`config.mk`:
```
export PLATFORM = asap7
export DESIGN_NAME = ks_voice_scheduler_flat
export DESIGN_NICKNAME = d
export VERILOG_FILES = /design/src/rtl/ks_voice_scheduler_if.sv /design/src/rtl/ks_voice_scheduler.sv /design/src/flat_wrapper.sv
export SDC_FILE = /design/constraint.sdc
export NUM_CORES = 1
export LEC_CHECK = 0
export BUFFER_PORTS_ARGS = -buffer_cell BUFx2_ASAP7_75t_R
export CAP_MARGIN = 20
export CORE_ASPECT_RATIO = 0.9
export CORE_UTILIZATION = 60
export CORNER = WC
export DETAILED_ROUTE_END_ITERATION = 8
export HOLD_SLACK_MARGIN = 2.0
export PLACE_DENSITY = 0.85
export SYNTH_ARGS = -nofsm -noshare
export SYNTH_HDL_FRONTEND = slang
export SYNTH_SLANG_ARGS = --single-unit
export TNS_END_PERCENT = 20
```
`constraint.sdc`:
```
# times in ps, capacitances in fF
create_clock -name clk_clk -period 1430 [get_ports clk_clk]
set_input_delay 286 -clock clk_clk [delete_from_list [all_inputs] [get_ports clk_clk]]
set_output_delay 286 -clock clk_clk [all_outputs]
set_load 1 [all_outputs]
```
`src/rtl/ks_voice_scheduler_if.sv`:
```
// Engine job interface between the voice scheduler (master) and the shared
// Karplus-Strong string engine (slave).
interface ks_voice_scheduler_if #(
   parameter int SAMPLE_W = 16
);
   logic                eng_start;
   logic [2:0]          eng_voice;
   logic                eng_pluck;
   logic                eng_done;
   logic [SAMPLE_W-1:0] eng_sample;

   modport master (
      output eng_start,
      output eng_voice,
      output eng_pluck,
      input  eng_done,
      input  eng_sample
   );

   modport slave (
      input  eng_start,
      input  eng_voice,
      input  eng_pluck,
      output eng_done,
      output eng_sample
   );
endinterface

```
`src/rtl/ks_voice_scheduler.sv`:
```
// Round-robin scheduler sharing one Karplus-Strong engine across NUM_VOICES voices,
// producing one saturated mixed sample per audio tick.
module ks_voice_scheduler #(
   parameter int NUM_VOICES = 6,
   parameter int SAMPLE_W   = 16,
   parameter int DIV_W      = 32,
   parameter int MIN_PERIOD = 16,
   parameter int MIX_SHIFT  = 1
) (
   input  logic                           clk_clk,
   input  logic                           reset_reset,
   input  logic [DIV_W-1:0]               div_freq,
   input  logic [NUM_VOICES-1:0]          pluck_req,
   input  logic                           overrun_clr,
   ks_voice_scheduler_if.master           eng,
   output logic [NUM_VOICES*SAMPLE_W-1:0] voice_samples,
   output logic [SAMPLE_W-1:0]            mix_out,
   output logic                           mix_valid,
   output logic                           busy,
   output logic                           overrun
);

   localparam int                      ACC_W      = SAMPLE_W + 3;
   localparam logic [2:0]              LAST_IDX   = 3'(NUM_VOICES - 1);
   localparam logic [DIV_W-1:0]        MIN_RELOAD = DIV_W'(MIN_PERIOD - 1);
   localparam logic signed [ACC_W-1:0] SAT_HI     = ACC_W'((1 << (SAMPLE_W - 1)) - 1);
   localparam logic signed [ACC_W-1:0] SAT_LO     = ~SAT_HI;

   typedef enum logic [1:0] {
      S_IDLE   = 2'd0,
      S_START  = 2'd1,
      S_WAIT   = 2'd2,
      S_OUTPUT = 2'd3
   } state_t;

   function automatic logic [SAMPLE_W-1:0] saturate(input logic signed [ACC_W-1:0] v);
      logic [SAMPLE_W-1:0] r;
      if (v > SAT_HI) begin
         r = SAT_HI[SAMPLE_W-1:0];
      end else if (v < SAT_LO) begin
         r = SAT_LO[SAMPLE_W-1:0];
      end else begin
         r = v[SAMPLE_W-1:0];
      end
      return r;
   endfunction

   state_t                    state_r;
   state_t                    state_s;
   logic [DIV_W-1:0]          cnt_r;
   logic [DIV_W-1:0]          reload_s;
   logic                      tick_s;
   logic [2:0]                idx_r;
   logic signed [ACC_W-1:0]   acc_r;
   logic [NUM_VOICES-1:0]     pluck_pend_r;
   logic [NUM_VOICES-1:0]     pluck_clr_s;
   logic                      eng_start_s;
   logic signed [ACC_W-1:0]   sample_ext_s;

   assign reload_s     = (div_freq < DIV_W'(MIN_PERIOD)) ? MIN_RELOAD : (div_freq - DIV_W'(1));
   assign tick_s       = (cnt_r == {DIV_W{1'b0}});
   assign eng_start_s  = (state_r == S_START);
   assign sample_ext_s = ACC_W'($signed(eng.eng_sample));

   assign eng.eng_start = eng_start_s;
   assign eng.eng_voice = idx_r;
   assign eng.eng_pluck = eng_start_s & pluck_pend_r[idx_r];
   assign busy          = (state_r != S_IDLE);

   // Sample-period down-counter; div_freq is only looked at on reload.
   always_ff @(posedge clk_clk) begin
      if (reset_reset) begin
         cnt_r <= reload_s;
      end else if (tick_s) begin
         cnt_r <= reload_s;
      end else begin
         cnt_r <= cnt_r - DIV_W'(1);
      end
   end

   // FSM state register.
   always_ff @(posedge clk_clk) begin
      if (reset_reset) begin
         state_r <= S_IDLE;
      end else begin
         state_r <= state_s;
      end
   end

   // FSM next-state logic.
   always_comb begin
      state_s = state_r;
      case (state_r)
         S_IDLE: begin
            if (tick_s) begin
               state_s = S_START;
            end else begin
               state_s = S_IDLE;
            end
         end
         S_START: state_s = S_WAIT;
         S_WAIT: begin
            if (eng.eng_done) begin
               if (idx_r == LAST_IDX) begin
                  state_s = S_OUTPUT;
               end else begin
                  state_s = S_START;
               end
            end else begin
               state_s = S_WAIT;
            end
         end
         S_OUTPUT: state_s = S_IDLE;
         default:  state_s = S_IDLE;
      endcase
   end

   // A pending pluck is consumed when its voice is issued to the engine.
   always_comb begin
      pluck_clr_s = {NUM_VOICES{1'b0}};
      if (eng_start_s && pluck_pend_r[idx_r]) begin
         pluck_clr_s[idx_r] = 1'b1;
      end else begin
         pluck_clr_s = {NUM_VOICES{1'b0}};
      end
   end

   // Datapath: voice index, accumulator, per-voice samples, mix and status flags.
   always_ff @(posedge clk_clk) begin
      if (reset_reset) begin
         idx_r         <= 3'd0;
         acc_r         <= {ACC_W{1'b0}};
         pluck_pend_r  <= {NUM_VOICES{1'b0}};
         voice_samples <= {(NUM_VOICES*SAMPLE_W){1'b0}};
         mix_out       <= {SAMPLE_W{1'b0}};
         mix_valid     <= 1'b0;
         overrun       <= 1'b0;
      end else begin
         mix_valid    <= 1'b0;
         // A new request in the same cycle as the consume keeps the bit set.
         pluck_pend_r <= (pluck_pend_r & ~pluck_clr_s) | pluck_req;
         if (tick_s && (state_r != S_IDLE)) begin
            overrun <= 1'b1;
         end else if (overrun_clr) begin
            overrun <= 1'b0;
         end else begin
            overrun <= overrun;
         end
         case (state_r)
            S_IDLE: begin
               if (tick_s) begin
                  idx_r <= 3'd0;
                  acc_r <= {ACC_W{1'b0}};
               end
            end
            S_WAIT: begin
               if (eng.eng_done) begin
                  for (int i = 0; i < NUM_VOICES; i++) begin
                     if (idx_r == 3'(i)) begin
                        voice_samples[i*SAMPLE_W +: SAMPLE_W] <= eng.eng_sample;
                     end
                  end
                  acc_r <= acc_r + sample_ext_s;
                  if (idx_r != LAST_IDX) begin
                     idx_r <= idx_r + 3'd1;
                  end
               end
            end
            S_OUTPUT: begin
               mix_out   <= saturate(acc_r >>> MIX_SHIFT);
               mix_valid <= 1'b1;
            end
            default: begin
            end
         endcase
      end
   end

endmodule

```
`src/flat_wrapper.sv`:
```
// flat-port wrapper written by rule: the top's interface ports become plain ports
module ks_voice_scheduler_flat 
#(
   parameter int NUM_VOICES = 6,
   parameter int SAMPLE_W   = 16,
   parameter int DIV_W      = 32,
   parameter int MIN_PERIOD = 16,
   parameter int MIX_SHIFT  = 1
)
  (clk_clk, reset_reset, div_freq, pluck_req, overrun_clr, voice_samples, mix_out, mix_valid, busy, overrun, eng_eng_start, eng_eng_voice, eng_eng_pluck, eng_eng_done, eng_eng_sample);
  ks_voice_scheduler_if #(.SAMPLE_W(SAMPLE_W)) eng_i ();
  input  logic clk_clk;
  input  logic reset_reset;
  input  logic [DIV_W-1:0] div_freq;
  input  logic [NUM_VOICES-1:0] pluck_req;
  input  logic overrun_clr;
  output logic [NUM_VOICES*SAMPLE_W-1:0] voice_samples;
  output logic [SAMPLE_W-1:0] mix_out;
  output logic mix_valid;
  output logic busy;
  output logic overrun;
  output wire logic [$bits(eng_i.eng_start)-1:0] eng_eng_start;
  output wire logic [$bits(eng_i.eng_voice)-1:0] eng_eng_voice;
  output wire logic [$bits(eng_i.eng_pluck)-1:0] eng_eng_pluck;
  input wire logic [$bits(eng_i.eng_done)-1:0] eng_eng_done;
  input wire logic [$bits(eng_i.eng_sample)-1:0] eng_eng_sample;
  assign eng_eng_start = eng_i.eng_start;
  assign eng_eng_voice = eng_i.eng_voice;
  assign eng_eng_pluck = eng_i.eng_pluck;
  assign eng_i.eng_done = eng_eng_done;
  assign eng_i.eng_sample = eng_eng_sample;
  ks_voice_scheduler #(.NUM_VOICES(NUM_VOICES), .SAMPLE_W(SAMPLE_W), .DIV_W(DIV_W), .MIN_PERIOD(MIN_PERIOD), .MIX_SHIFT(MIX_SHIFT)) u_core (.clk_clk(clk_clk), .reset_reset(reset_reset), .div_freq(div_freq), .pluck_req(pluck_req), .overrun_clr(overrun_clr), .eng(eng_i), .voice_samples(voice_samples), .mix_out(mix_out), .mix_valid(mix_valid), .busy(busy), .overrun(overrun));
endmodule
```
### Word level (Yosys, flattened, before mapping)

Index checks and enable logic that the tools add are counted.

* flip-flop bits (word level): 176
* input port bits: 58
* output and inout bits: 120
* word-level logic and storage cells: 80

* $add $sub $neg: 4
* $lt $le $gt $ge: 5
* equality and inequality tests: 12
* muxes and demuxes: 24
* bitwise logic cells: 4
* reduce and logical (&&, ||, !) cells: 17

Operators by type and width (count)
* $mux W32: 3
* $sub A32 B1 Y32 const B: 2
* $mux W19: 2
* $pmux W19 S2: 1
* $logic_not A32 Y1: 1
* $lt A32 B5 Y1 const B: 1
* $mux W16: 2
* $reduce_and A3 Y1: 7
* $add A19 B16 Y19: 1
* $gt A18 B16 Y1 const B: 1
* $lt A18 B16 Y1 const B: 1
* $mux W3: 3
* $pmux W2 S4: 1
* $and A6 B6 Y6: 1
* $eq A3 B2 Y1 const B: 2
* $eq A3 B3 Y1 const B: 2
* $mux W1: 6
* $mux W6: 1
* $not A6 Y6: 1
* $or A6 B6 Y6: 1
* $pmux W3 S2: 1
* $reduce_bool A2 Y1: 3
* $eq A2 B2 Y1 const B: 2
* $lt A3 B4 Y1 const B: 1
* other kinds (15): 19

### Logic depth before layout (Yosys ltp)

Gate-level depths: netlist (run 1).

* word-level depth: 8
* mapped depth: 12
* depth with buffers taken out: 12

### Least setup slack after synthesis (run 1)

Ideal clock, no wire load.

* path kind: input to register
* start point: input div_freq[3]
* end point: register u_core.cnt_r[24]
* arrival: 799.1 ps
* data required time: 1420.8 ps
* path slack: 621.7 ps
* cell stages on the path: 9
* path buffers: 0
* cells stage by stage: OR4x2 > OR3x2 > OR2x6 > OR4x2 > OR3x1 > OR2x2 > OA21x2 > OA211x2 > AO21x2

* cells in the longest elaborated chain, start to end: 4
* elaborated cells on any way between the ends: 5
* classes of those cells: 1 x add/sub; 1 x order compare; 3 x mux

RTL lines
* start: declaration: RTL line flat_wrapper.sv:14 `input logic [DIV_W-1:0] div_freq;`
* $sub A32 B1 Y32 or $lt A32 B5 Y1 (tied branches): RTL line ks_voice_scheduler.sv:60 `assign reload_s = (div_freq < DIV_W'(MIN_PERIOD)) ? MIN_RELOAD : (div_freq - DIV_W'(1));`
* $mux W32 *: RTL line ks_voice_scheduler.sv:60
* $mux W32: RTL line ks_voice_scheduler.sv:74 `end else if (tick_s) begin`
* $mux W32 *: RTL line ks_voice_scheduler.sv:72 `if (reset_reset) begin`
* end signal: assignment: RTL line ks_voice_scheduler.sv:73 `cnt_r <= reload_s;`
* end signal: assignment: RTL line ks_voice_scheduler.sv:75 `cnt_r <= reload_s;`
* end signal: assignment: RTL line ks_voice_scheduler.sv:77 `cnt_r <= cnt_r - DIV_W'(1);`
* end: declaration: RTL line ks_voice_scheduler.sv:50 `logic [DIV_W-1:0] cnt_r;`

Every way passes the cells marked *; elsewhere a longest branch is shown, timed or not.
A chain may end at the register's enable or synchronous reset.

### Final worst setup path (run 1)

* start point: register u_core.idx_r[0], in the netlist u_core.eng.eng_voice[0]
* end point: output eng_eng_pluck

* cells in the longest elaborated chain, start to end: 3

RTL lines
* start: declaration: RTL line ks_voice_scheduler.sv:53 `logic [2:0] idx_r;`
* start signal: assignment: RTL line ks_voice_scheduler.sv:165 `idx_r <= idx_r + 3'd1;`
* $bmux W1 S3: RTL line ks_voice_scheduler.sv:67 `assign eng.eng_pluck = eng_start_s & pluck_pend_r[idx_r];`
* $mux W1 (implied by the code): RTL line ks_voice_scheduler.sv:67
* $and A1 B1 Y1: RTL line ks_voice_scheduler.sv:67
* end: declaration: RTL line flat_wrapper.sv:24 `output wire logic [$bits(eng_i.eng_pluck)-1:0] eng_eng_pluck;`

No other way between the ends. The select of a mux whose other input is x is not followed.

==> flow_metrics.env, run 1 <==
export IMPL_multi_input_area_um2=71.41
export IMPL_required_ps=1144
export IMPL_p_per_area_nw_per_um2=1620
export IMPL_final_cell_mix="BUFx2 (186), DFFHQNx1 (176), INVx1 (162)"
export IMPL_postCtsResizedCells=0
export IMPL_firstDrtPassIters=4
export IMPL_grt_pass1_wl_um=4490
export IMPL_routed_via_density=7.488
export IMPL_place_congestion=0.5657
export IMPL_syn_area_um2=143.9
export IMPL_core_area_um2=237.0
export IMPL_final_common_cell="BUFx2"
export IMPL_yosys_cell_types_count=41
export IMPL_synthArstFlopShare_pct=0
export IMPL_arrival_ps=500
export IMPL_relSlewSlack_pct=27.26
export IMPL_wl_per_cell_um=2.154
export IMPL_ys_seq_area_share_pct=35.66
export IMPL_start_util_pct=60.72
export IMPL_fp_row_count=54
export IMPL_wl_m4_um=338
export IMPL_cts_root_buf="BUFx4"
export IMPL_tritoncts="built"
export IMPL_diodes=0
export IMPL_vias=9952
export IMPL_ys_ff_latch=176
export IMPL_criticalPathCategory="flop to primary output"
export IMPL_cp_end_kind="primary output"
export IMPL_ir_drop_mv=0.8845
export IMPL_hold_start="u_core.acc_r[13]"
export IMPL_dp_hpwl_um=2052
export IMPL_ff2ff_path_depth=9
export IMPL_postCtsHoldBufs=0
export IMPL_wirelength_um=2863
export IMPL_fin_skew_ps=9.503
export IMPL_clkTransAtPathRegs_ps=27
export IMPL_drtIter0Drc=268
export IMPL_synthesis_nets=1252
export IMPL_antenna_left=0
export IMPL_cp_start_kind="flop"
export IMPL_r2r_end="u_core.acc_r[16]"
export IMPL_max_freq_mhz=1271
export IMPL_grt_pass1_vias=9206
export IMPL_holdWs_ps=85.68
export IMPL_hold_violations=0
export IMPL_clkLatencyLatePin_ps=126
export IMPL_drv_slew=0
export IMPL_cap_violations=0
export IMPL_fin_crit_sh_pct=55.00
export IMPL_die_x_um=18.32
export IMPL_outcome="finished, final reports clean"
export IMPL_cts_htree_levels=4
export IMPL_clock_sinks=176
export IMPL_r2r_start="u_core.cnt_r[1]"
export IMPL_holdPathEnd="u_core.acc_r[13]"
export IMPL_dieHeight_um=16.69
export IMPL_synth_cells=1193
export IMPL_avgSynthCellArea_um2=0.1206
export IMPL_rrSetupSlack_ps=702
export IMPL_finalSetupTns_ps=0
export IMPL_post_cts_setup_buffers=0
export IMPL_nets=1267
export IMPL_leakagePower_nw=2130
export IMPL_track_usage_pct=11.09
export IMPL_hold_class="flop to flop"
export IMPL_wl_m2_um=1029
export IMPL_drc=0
export IMPL_setup_viol_count_final=0
export IMPL_worst_path_max_fanout=13
export IMPL_wl_m3_um=1391
export IMPL_drive_gt1_share_pct=41.93
export IMPL_area_growth_syn_to_layout_pct=6.869
export IMPL_clk_path_buf_depth=2
export IMPL_synthFlopType="DFFHQNx1"
export IMPL_yosys_warnings=1
export IMPL_io_buffers=177
export IMPL_regArea_um2=51.32
export IMPL_hold_depth=1
export IMPL_tightestPinTransition_ps=232.8
export IMPL_cts_made_buffers=17
export IMPL_ios=178
export IMPL_nFillCells=1196
export IMPL_fin_crit_ps=786.5
export IMPL_grt_max_degree=81
export IMPL_rsz0062_at_grt="no"
export IMPL_dieArea_um2=305.9
export IMPL_grt_ovfl_total=0
metal layers:
layer / share of wire [%] / global-route usage (%) / up-vias
M5: 3.6 / 3.021 / 2
M4: 12 / 3.299 / 112
M7: 0 / 0 / -
M2: 36 / 25.27 / 5247
M1: - / - / 3887
M6: 0 / 0 / 0
M3: 49 / 22.45 / 704
kinds of logic (layout without fill, tap and decap cells):
| group | count (synthesis) | count (layout) | synth area share (%) |
|---|---|---|---|
| compound gates | 295 | 295 | 22.52 |
| xor+xnor | 66 | 66 | 7.366 |
| fa+ha+maj | 12 | 12 | 1.145 |
| buf+inv | 353 | 381 | 14.71 |
| flops | 176 | 176 | 35.66 |
| simple gates | 291 | 291 | 18.59 |
how the worst max path moves through the flow:
stage                                  end  depth (start not counted)               startpoint  slack [ps]
after CTS                    eng_eng_pluck                          5  u_core.eng.eng_voice[0]         643
final                        eng_eng_pluck                          5  u_core.eng.eng_voice[0]         644
after floorplan           u_core.cnt_r[24]                          9              div_freq[3]         622
after global placement    u_core.cnt_r[24]                         10              div_freq[1]         577
after global routing         eng_eng_pluck                          5  u_core.eng.eng_voice[0]         623
after detailed placement  u_core.cnt_r[24]                         10              div_freq[1]         568
sequential cells by signal (all words and copies together) (netlist names):
| name | cells |
|---|---|
| u_core.cnt_r | 32 |
| u_core.mix_valid | 1 |
| u_core.eng.eng_voice | 3 |
| u_core.pluck_pend_r | 6 |
| u_core.acc_r | 19 |
| u_core.state_r | 2 |
| u_core.overrun | 1 |
| u_core.mix_out | 16 |
| u_core.voice_samples | 96 |
critical path, cell delays in order, from the launching register on:
cell and delay (ps):
DFFHQNx1 146, INVx1 84, NAND2x1 32, AND4x1 48, OA21x2 35, BUFx2 29
metrics by stage:
stage	power [mW]	cells	worst slack [ps]	util [%]	area, um2
3_5_place_dp	0.1500	1297	567.6	61.86	146.6
6_report	0.2491	1329	643.5	64.89	153.8
3_3_place_gp	0.1496	1297	577.0	61.86	146.6
5_1_grt	0.2540	1329	623.5	64.89	153.8
2_1_floorplan	0.1466	1193	621.7	-	143.9
4_1_cts	0.2493	1329	643.5	64.89	153.8
cells in the mapped netlist (25+ instances only):
cell | instances | area [um2]
XNOR2x2 | 54 | 8.661
AO21x1 | 64 | 5.599
OA211x2 | 113 | 13.18
NOR2x1 | 34 | 2.974
NAND2x1 | 114 | 9.973
DFFHQNx1 | 176 | 51.32
BUFx2 | 183 | 13.34
AND2x2 | 35 | 3.062
OA21x2 | 44 | 4.491
AO32x1 | 25 | 2.916
INVx1 | 163 | 7.130
AND3x1 | 32 | 2.799
cell type report:
class	count	area share [%]
sequential	176	33.37
inverter	164	4.702
tap	108	2.048
clock inverter	12	2.019
timing repair buffer	185	8.769
clock buffer	20	2.655
multi-input combinational	664	46.44
power by group:
part           internal, mW  switching [mW]
logic                0.0121          0.0112
clock network        0.0527          0.0500
registers             0.118         0.00319
No activity file was read; power rests on OpenSTA's default activity.
==> run 2, diff against run 1 <==
--- a/config.mk
+++ b/config.mk
@@ -8,11 +8,11 @@
 export BUFFER_PORTS_ARGS = -buffer_cell BUFx2_ASAP7_75t_R
 export CAP_MARGIN = 20
 export CORE_ASPECT_RATIO = 0.9
-export CORE_UTILIZATION = 60
+export CORE_UTILIZATION = 52
 export CORNER = WC
 export DETAILED_ROUTE_END_ITERATION = 8
 export HOLD_SLACK_MARGIN = 2.0
-export PLACE_DENSITY = 0.85
+export PLACE_DENSITY = 0.78
 export SYNTH_ARGS = -nofsm -noshare
 export SYNTH_HDL_FRONTEND = slang
 export SYNTH_SLANG_ARGS = --single-unit
==> constraint.sdc (replaced) <==
# times in ps, capacitances in fF
create_clock -name clk_clk -period 710 [get_ports clk_clk]
set_input_delay 142 -clock clk_clk [delete_from_list [all_inputs] [get_ports clk_clk]]
set_output_delay 142 -clock clk_clk [all_outputs]
set_load 1 [all_outputs]
==> run 2 against run 1 <==
Against the previous run:
- first-iteration DRC count down 3.0%
- sequential cell count unchanged
- register-to-register slack worse by 640 ps
- worst setup slack worse by 590 ps
- clock power up 100%
- clock skew up 3.3 ps
==> flow_metrics.env, run 2 (synthesized netlist as in run 1, its figures left out) <==
export IMPL_rrSetupSlack_ps=58
export IMPL_postCtsResizedCells=0
export IMPL_fp_row_count=58
export IMPL_arrival_ps=769
export IMPL_die_x_um=19.54
export IMPL_grt_pass1_vias=9158
export IMPL_post_cts_setup_buffers=0
export IMPL_track_usage_pct=10.19
export IMPL_slowest_delay_ps=109
export IMPL_clkLatencyLatePin_ps=132
export IMPL_cts_htree_levels=4
export IMPL_cp_end_kind="flop"
export IMPL_grt_max_degree=55
export IMPL_fin_util_pct=56.84
export IMPL_cap_violations=0
export IMPL_nFillCells=1411
export IMPL_area_growth_syn_to_layout_pct=8.227
export IMPL_holdWs_ps=46.06
export IMPL_dieHeight_um=17.78
export IMPL_hold_start="pluck_req[2]"
export IMPL_vias=9980
export IMPL_nets=1279
export IMPL_core_area_um2=274.0
export IMPL_drc=0
export IMPL_ff2ff_path_depth=9
export IMPL_r2r_start="u_core.cnt_r[0]"
export IMPL_firstDrtPassIters=4
export IMPL_p_per_area_nw_per_um2=3235
export IMPL_cts_made_buffers=17
export IMPL_cp_cell_sequence="AND5x2 -> AND4x1 -> AND5x2 -> AND3x2 -> INVx2 -> OAI21x1 -> OR2x2 -> OA31x2 -> OAI21x1"
export IMPL_dp_hpwl_um=2117
export IMPL_ios=178
export IMPL_io_buffers=177
export IMPL_r2r_end="u_core.acc_r[11]"
export IMPL_drive_gt1_share_pct=42.50
export IMPL_wl_per_cell_um=2.188
export IMPL_cts_root_buf="BUFx4"
export IMPL_leakagePower_nw=2150
export IMPL_largestRegisters="u_core.voice_samples (96), u_core.cnt_r (32), u_core.acc_r (19)"
export IMPL_fin_crit_sh_pct=91.86
export IMPL_crit_family="simple AND/OR/NAND/NOR gates"
export IMPL_slowest_stage="DFFHQNx1"
export IMPL_fin_skew_ps=12.84
export IMPL_relSlewSlack_pct=21.29
export IMPL_postCtsHoldBufs=0
export IMPL_start_util_pct=52.52
export IMPL_hold_class="primary input to flop"
export IMPL_antenna_left=0
export IMPL_ir_drop_mv=2.064
export IMPL_drv_slew=0
export IMPL_diodes=0
export IMPL_finalSetupTns_ps=0
export IMPL_max_freq_mhz=1533
export IMPL_outcome="finished, final reports clean"
export IMPL_criticalPathCategory="flop to flop"
export IMPL_hold_violations=0
export IMPL_multi_input_area_um2=71.41
export IMPL_wirelength_um=2952
export IMPL_rsz0062_at_grt="no"
export IMPL_clock_sinks=176
export IMPL_drtIter0Drc=260
export IMPL_setup_viol_count_final=0
export IMPL_top_register="u_core.voice_samples"
export IMPL_grt_ovfl_total=0
export IMPL_tightestPinTransition_ps=251.9
export IMPL_hold_depth=2
export IMPL_holdPathEnd="u_core.pluck_pend_r[2]"
export IMPL_routed_via_density=7.398
export IMPL_place_congestion=0.5771
export IMPL_tritoncts="built"
export IMPL_regArea_um2=51.32
export IMPL_cp_start_kind="flop"
export IMPL_grt_pass1_wl_um=4616
export IMPL_required_ps=827
export IMPL_path_buf_inv=1
export IMPL_final_cell_mix="BUFx2 (194), DFFHQNx1 (176), INVx1 (162)"
export IMPL_fin_crit_ps=652.2
export IMPL_largest_reg_flops=96
export IMPL_dieArea_um2=347.4
export IMPL_clkTransAtPathRegs_ps=30
export IMPL_startpoint="u_core.cnt_r[0]"
export IMPL_final_common_cell="BUFx2"
export IMPL_clk_path_buf_depth=2
export IMPL_worst_path_max_fanout=19
run 2: changes by cell type in the layout (fill, tap and decap cells not counted), moves of 2 or more:
| cell | change |
|---|---|
| BUFx2 | +8 |
| BUFx3 | +2 |
| CKINVDCx10 | +2 |
| CKINVDCx11 | +2 |
| CKINVDCx6p67 | -3 |
| CKINVDCx9p33 | +2 |
run 2: power by group:
group	internal, mW	total [mW]	switching, mW
clock	0.0961	0.211	0.115
combinational	0.0248	0.0491	0.0227
sequential	0.237	0.244	0.00635
run 2: final cells by class:
class | instances | share of cell area, %
Multi-Input combinational cell | 664 | 45.85
Sequential cell | 176 | 32.95
Timing Repair Buffer | 197 | 9.268
Inverter | 164 | 4.643
Clock inverter | 15 | 2.949
Tap cell | 116 | 2.172
Clock buffer | 17 | 2.163
run 2: worst max path at each step:
stage                             endpoint  slack [ps]  cells past startpoint
final                     u_core.acc_r[11]          58                      9
after global routing      u_core.acc_r[11]          39                      9
after CTS                 u_core.acc_r[11]          63                      9
after detailed placement  u_core.cnt_r[24]          30                     10
after global placement    u_core.cnt_r[24]          36                     10
after floorplan           u_core.cnt_r[24]          46                      9
run 2: worst reg2reg max path: cells and delay by family, from the launching register on:
| kind | cells | stage delay (ps) |
|---|---|---|
| compound gates | 3 | 128 |
| flops | 1 | 109 |
| simple gates | 5 | 356 |
| buf+inv | 1 | 45 |
run 2: metrics by stage:
stage / setup WS [ps] / power, mW / instance area [um2] / cells
final: 57.79 / 0.5038 / 155.7 / 1349
after detailed placement: 29.65 / 0.3008 / 147.8 / 1317
after global placement: 35.95 / 0.3002 / 147.8 / 1317
after CTS: 63.11 / 0.5045 / 155.7 / 1349
after global routing: 38.92 / 0.5144 / 155.7 / 1349
after floorplan: 45.72 / 0.2932 / 143.9 / 1193
run 2: per-layer routing:
layer	track usage, %	vias to the layer above	wire [um]
M1	-	3911	-
M2	23.63	5308	1115
M3	20.08	646	1399
M4	3.061	115	321
M5	3.097	0	115
M6	0	0	0
M7	0	-	0
